==> src/rtl/alu_decode_stage.sv <==
// ID/EX ALU-operation decoder: turns a MIPS instruction word into registered ALU controls
// for the EX stage, with valid/stall/flush slot handling and a saturating illegal-op count.
module alu_decode_stage (
    input  logic        clk,
    input  logic        reset,
    input  logic        in_valid,
    input  logic [31:0] instr,
    input  logic        stall,
    input  logic        flush,
    output logic        in_ready,
    output logic        ex_valid,
    output logic [3:0]  alu_ctrl,
    output logic [4:0]  shamt,
    output logic [1:0]  a_sel,
    output logic        b_sel,
    output logic [31:0] imm_ext,
    output logic        illegal,
    output logic [7:0]  illegal_cnt
);

    typedef enum logic [3:0] {
        ALU_NOP  = 4'b0000,
        ALU_ADD  = 4'b0001,
        ALU_AND  = 4'b0010,
        ALU_OR   = 4'b0011,
        ALU_SUB  = 4'b0100,
        ALU_SLL  = 4'b0101,
        ALU_SRL  = 4'b0110,
        ALU_SRA  = 4'b0111,
        ALU_LESS = 4'b1000,
        ALU_NOR  = 4'b1001,
        ALU_SLLV = 4'b1010,
        ALU_SRLV = 4'b1011,
        ALU_SRAV = 4'b1100,
        ALU_XOR  = 4'b1101
    } alu_code_t;

    logic [5:0]  op;
    logic [5:0]  funct;
    logic [31:0] sign_imm;
    logic [31:0] zero_imm;

    alu_code_t   d_ctrl;
    logic [4:0]  d_shamt;
    logic [1:0]  d_a_sel;
    logic        d_b_sel;
    logic [31:0] d_imm;
    logic        d_illegal;

    assign op       = instr[31:26];
    assign funct    = instr[5:0];
    assign sign_imm = {{16{instr[15]}}, instr[15:0]};
    assign zero_imm = {16'b0, instr[15:0]};
    assign in_ready = ~stall;

    always_comb begin
        d_ctrl    = ALU_NOP;
        d_shamt   = 5'd0;
        d_a_sel   = 2'b00;
        d_b_sel   = 1'b0;
        d_imm     = 32'd0;
        d_illegal = 1'b0;
        case (op)
            6'b000000: begin
                case (funct)
                    6'b100000, 6'b100001: d_ctrl = ALU_ADD;
                    6'b100010, 6'b100011: d_ctrl = ALU_SUB;
                    6'b100100:            d_ctrl = ALU_AND;
                    6'b100101:            d_ctrl = ALU_OR;
                    6'b100110:            d_ctrl = ALU_XOR;
                    6'b100111:            d_ctrl = ALU_NOR;
                    6'b101010:            d_ctrl = ALU_LESS;
                    6'b000000: begin d_ctrl = ALU_SLL; d_a_sel = 2'b01; d_shamt = instr[10:6]; end
                    6'b000010: begin d_ctrl = ALU_SRL; d_a_sel = 2'b01; d_shamt = instr[10:6]; end
                    6'b000011: begin d_ctrl = ALU_SRA; d_a_sel = 2'b01; d_shamt = instr[10:6]; end
                    // Variable shifts take the amount from rs on in2; the EX mux swaps it in.
                    6'b000100: begin d_ctrl = ALU_SLLV; d_a_sel = 2'b01; end
                    6'b000110: begin d_ctrl = ALU_SRLV; d_a_sel = 2'b01; end
                    6'b000111: begin d_ctrl = ALU_SRAV; d_a_sel = 2'b01; end
                    6'b001000:            d_ctrl = ALU_NOP;
                    default:              d_illegal = 1'b1;
                endcase
            end
            6'b001000, 6'b001001,
            6'b100011, 6'b101011: begin d_ctrl = ALU_ADD;  d_b_sel = 1'b1; d_imm = sign_imm; end
            6'b001010:            begin d_ctrl = ALU_LESS; d_b_sel = 1'b1; d_imm = sign_imm; end
            6'b001100:            begin d_ctrl = ALU_AND;  d_b_sel = 1'b1; d_imm = zero_imm; end
            6'b001101:            begin d_ctrl = ALU_OR;   d_b_sel = 1'b1; d_imm = zero_imm; end
            6'b001110:            begin d_ctrl = ALU_XOR;  d_b_sel = 1'b1; d_imm = zero_imm; end
            6'b000100, 6'b000101:       d_ctrl = ALU_SUB;
            // lui is the immediate shifted left by 16 on in1.
            6'b001111: begin d_ctrl = ALU_SLL; d_a_sel = 2'b10; d_shamt = 5'd16; d_imm = zero_imm; end
            6'b000010, 6'b000011:       d_ctrl = ALU_NOP;
            default:                    d_illegal = 1'b1;
        endcase
    end

    always_ff @(posedge clk) begin
        if (!reset) begin
            ex_valid    <= 1'b0;
            alu_ctrl    <= 4'd0;
            shamt       <= 5'd0;
            a_sel       <= 2'b00;
            b_sel       <= 1'b0;
            imm_ext     <= 32'd0;
            illegal     <= 1'b0;
            illegal_cnt <= 8'd0;
        end else if (flush || (!stall && !in_valid)) begin
            ex_valid <= 1'b0;
            alu_ctrl <= 4'd0;
            shamt    <= 5'd0;
            a_sel    <= 2'b00;
            b_sel    <= 1'b0;
            imm_ext  <= 32'd0;
            illegal  <= 1'b0;
        end else if (!stall) begin
            ex_valid <= 1'b1;
            alu_ctrl <= d_ctrl;
            shamt    <= d_shamt;
            a_sel    <= d_a_sel;
            b_sel    <= d_b_sel;
            imm_ext  <= d_imm;
            illegal  <= d_illegal;
            if (d_illegal && illegal_cnt != 8'hFF) begin
                illegal_cnt <= illegal_cnt + 8'd1;
            end
        end
    end

endmodule

==> config.mk <==
export PLATFORM = ihp-sg13g2
export DESIGN_NAME = alu_decode_stage
export DESIGN_NICKNAME = d
export VERILOG_FILES = /design/src/rtl/alu_decode_stage.sv
export SDC_FILE = /design/constraint.sdc
export NUM_CORES = 1
export LEC_CHECK = 0
export BUFFER_PORTS_ARGS = -buffer_cell sg13g2_buf_2
export CAP_MARGIN = 5
export CORE_MARGIN = 20
export CORE_UTILIZATION = 25
export CTS_BUF_LIST = sg13g2_buf_8
export CTS_CLUSTER_DIAMETER = 40
export DETAILED_ROUTE_END_ITERATION = 16
export GPL_TIMING_DRIVEN = 0
export HOLD_SLACK_MARGIN = 0.02
export PLACE_DENSITY_LB_ADDON = 0.08
export SKIP_CTS_REPAIR_TIMING = 1
export SYNTH_ARGS = -nofsm -noshare
export SYNTH_HDL_FRONTEND = slang
export SYNTH_SLANG_ARGS = --single-unit
==> constraint.sdc <==
create_clock -name clk -period 2.55 [get_ports clk]
set_clock_uncertainty 0.1 [all_clocks]
set_input_delay 0 -clock clk [delete_from_list [all_inputs] [get_ports clk]]
set_output_delay 0 -clock clk [all_outputs]
set_load 0.02 [all_outputs]
==> results.md <==
- Critical Path Fanout Max: 8
- Main combinational cell family by area after synthesis: simple AND/OR/NAND/NOR gates
- Fin. Hold Viols: 0
- Min Tclk post-route: 1.50 ns
- Synthesized flop and latch total: 39
- Area share of the largest cell type after synthesis: 46.5%
- Pre-antenna DRT Iters: 4
- Syn Std Cell Area: 4110 um^2
- Buffers added on ports: 77
- Die X: 168 um
- First-pass GRT wire length: 15900 um
- Io pins: 92
- Worst setup margin: 1.05 ns
- Synth Warn #: 1
- Worst relative slew slack: 88.4%
- DRC Markers: 0
- TritonCTS clock tree: done
- Die height: 168 um
- Vias/cell: 5.19
- Share of post-route cells with drive strength above 1: 23.8%
- Setup TNS: 0 ns
- Worst hold path type: in -> reg
- Core Region: 15900 um^2
- Largest net degree at the start of global routing: 9
- Total power: 1400 uW
- Vias in the first global route: 2347
- Worst Setup End Kind: flop
- F_max: 0.668 GHz
- P&R area growth vs syn: 36.5%
- Status: complete, no violations
- CTS clk-pin slew, worst paths: 0.03 ns
- Cell Pwr Density: 250 nW/um^2
- Startpoint Class: input port
- Synth Flop Type: dfrbpq_1
- Longest Clk Path Bufs: 2
- Placed insts: 407
- Tightest Pin Transition: 0.291 ns
- RSZ-0062 raised after global routing: no
- Initial antenna violation count: 0
- Total Routed Length: 10600 um
- DP Worst Slack: 1.06 ns
- Cells after synthesis: 274
- Final HPWL DP: 8610 um
- Synthesized area per cell: 15.0 um^2
- Initial Utilization: 25.8%
- Max-fanout violation count: 0
- Leading area contributor after synthesis: dfrbpq_1
- Top post-synthesis cells by area: dfrbpq_1, nor2_1, a21oi_1, nor2b_1, a22oi_1
- Critical path required time: 2.50 ns
- Final cell count without fillers: 428
- Tapcells: 0
- Slew Viols, Final: 0
- Critical path type: in -> reg
- Remaining global-route overflow: 0
- # setup viols final: 0
- Final #Nets: 466
- Clock root buffer: buf_8
- Die area: 28300 um^2
- Register area share after synthesis: 46.5%
- Cts bufs inserted: 9
- Most numerous cell in the Yosys netlist: nor2_1
- Pleak: 0.660 uW
- Peak supply drop: 1.71 mV
- Post-route ant nets: 0
- WL/cell: 24.7 um
- Number of diodes: 0
- Crit path DAT: 1.45 ns
- Initial drt markers: 61
- Worst Reg-to-Reg Cells: 5
- Max H-tree Level: 3
- GRT Overall Usage: 5.11%
- Max Cap Violations: 0
- RD Place Congestion: 0.514
- Crit share post-route: 58.7%
- Via Count: 2223
- Xor and xnor area share after synthesis: 0.353%
- Simple-Gate Fraction of Synth Area: 26.9%
- Worst skew pair latency: 0.17 ns
- Commonest cells post-synth: nor2_1, dfrbpq_1, a21oi_1, buf_1, nor2b_1
- Distinct cell type count after synthesis: 34
- Compound-cell area share of the yosys netlist: 16.2%
- Hold path cells: 5
- Site row count: 33
- Post-synthesis mux area share: 0.883%
- Clock Sinks: 39
## state kept, by name (all words and copies together), names as in the netlist
register	count
imm_ext	17
illegal_cnt	8
shamt	5
alu_ctrl	4
a_sel	2
b_sel	1
ex_valid	1
illegal	1
## metrics by stage
stage / util (%) / cell area (um^2) / hold WS (ns)
2_1_floorplan: - / 4390 / 0.0548
3_3_place_gp: 31.9 / 5090 / 0.126
3_5_place_dp: 32.8 / 5220 / 0.0728
4_1_cts: 34.1 / 5430 / -0.113
5_1_grt: 35.2 / 5610 / 0.0254
6_report: 35.2 / 5610 / 0.00284
## final cells by class
type | instances | area, um^2
fill | 1099 | 10300
multi-input combinational | 193 | 1830
buffer | 30 | 308
timing repair buffer | 106 | 1010
sequential | 39 | 1910
clock buffer | 9 | 212
clock inverter | 1 | 5.44
tie | 39 | 283
inverter | 11 | 59.9
## power breakdown
part / internal [uW] / switching [uW]
clock: 260 / 170
sequential: 837 / 2.59
combinational: 59.0 / 74.9
## worst paths after layout
kind / start / to / slack, ns
max reg2reg: illegal_cnt[0] / illegal_cnt[0] / 1.27
max: reset / imm_ext[4] / 1.05
min reg2reg: ex_valid / ex_valid / 0.20
min: flush / alu_ctrl[3] / 0.003
## cells in the final DEF, fill, tap and decap left out, types with 12 or more instances in the layout
master    netlist  final
dfrbpq_1       39     39
tiehi           1     39
a21oi_1        26     26
buf_1          23     41
inv_1          11     12
buf_8           5     14
nand2_1        13     13
nor2_1         40     40
nor2b_1        23     23
buf_2           1     78
a22oi_1        19     19
## per-layer routing
layer   wire [um]  global-route usage (%)  vias up  share of wire [%]
Metal5          0                       0        -                  0
Metal4         42                       0        0               0.40
Metal3       4610                    8.23       12                 44
Metal2       5910                    12.7      979                 56
Metal1          -                       -     1232                  -
## critical path: stages
cell and delay, ns:
dlygate4sd3_1 0.36, buf_2 0.08, inv_1 0.04, buf_1 0.16, nor2_1 0.06, o21ai_1 0.04, buf_1 0.09, buf_1 0.17
buf_1 0.16, buf_1 0.20, nor2_1 0.08
## logic make-up after synthesis
group                  count (synthesis)
AND/OR/NAND/NOR                      125
AO/OA/AOI/OAI                         65
buffers and inverters                 41
flip-flops                            39
multiplexers                           2
XOR/XNOR                               1
other                                  1
No activity file was read; power rests on OpenSTA's default activity.
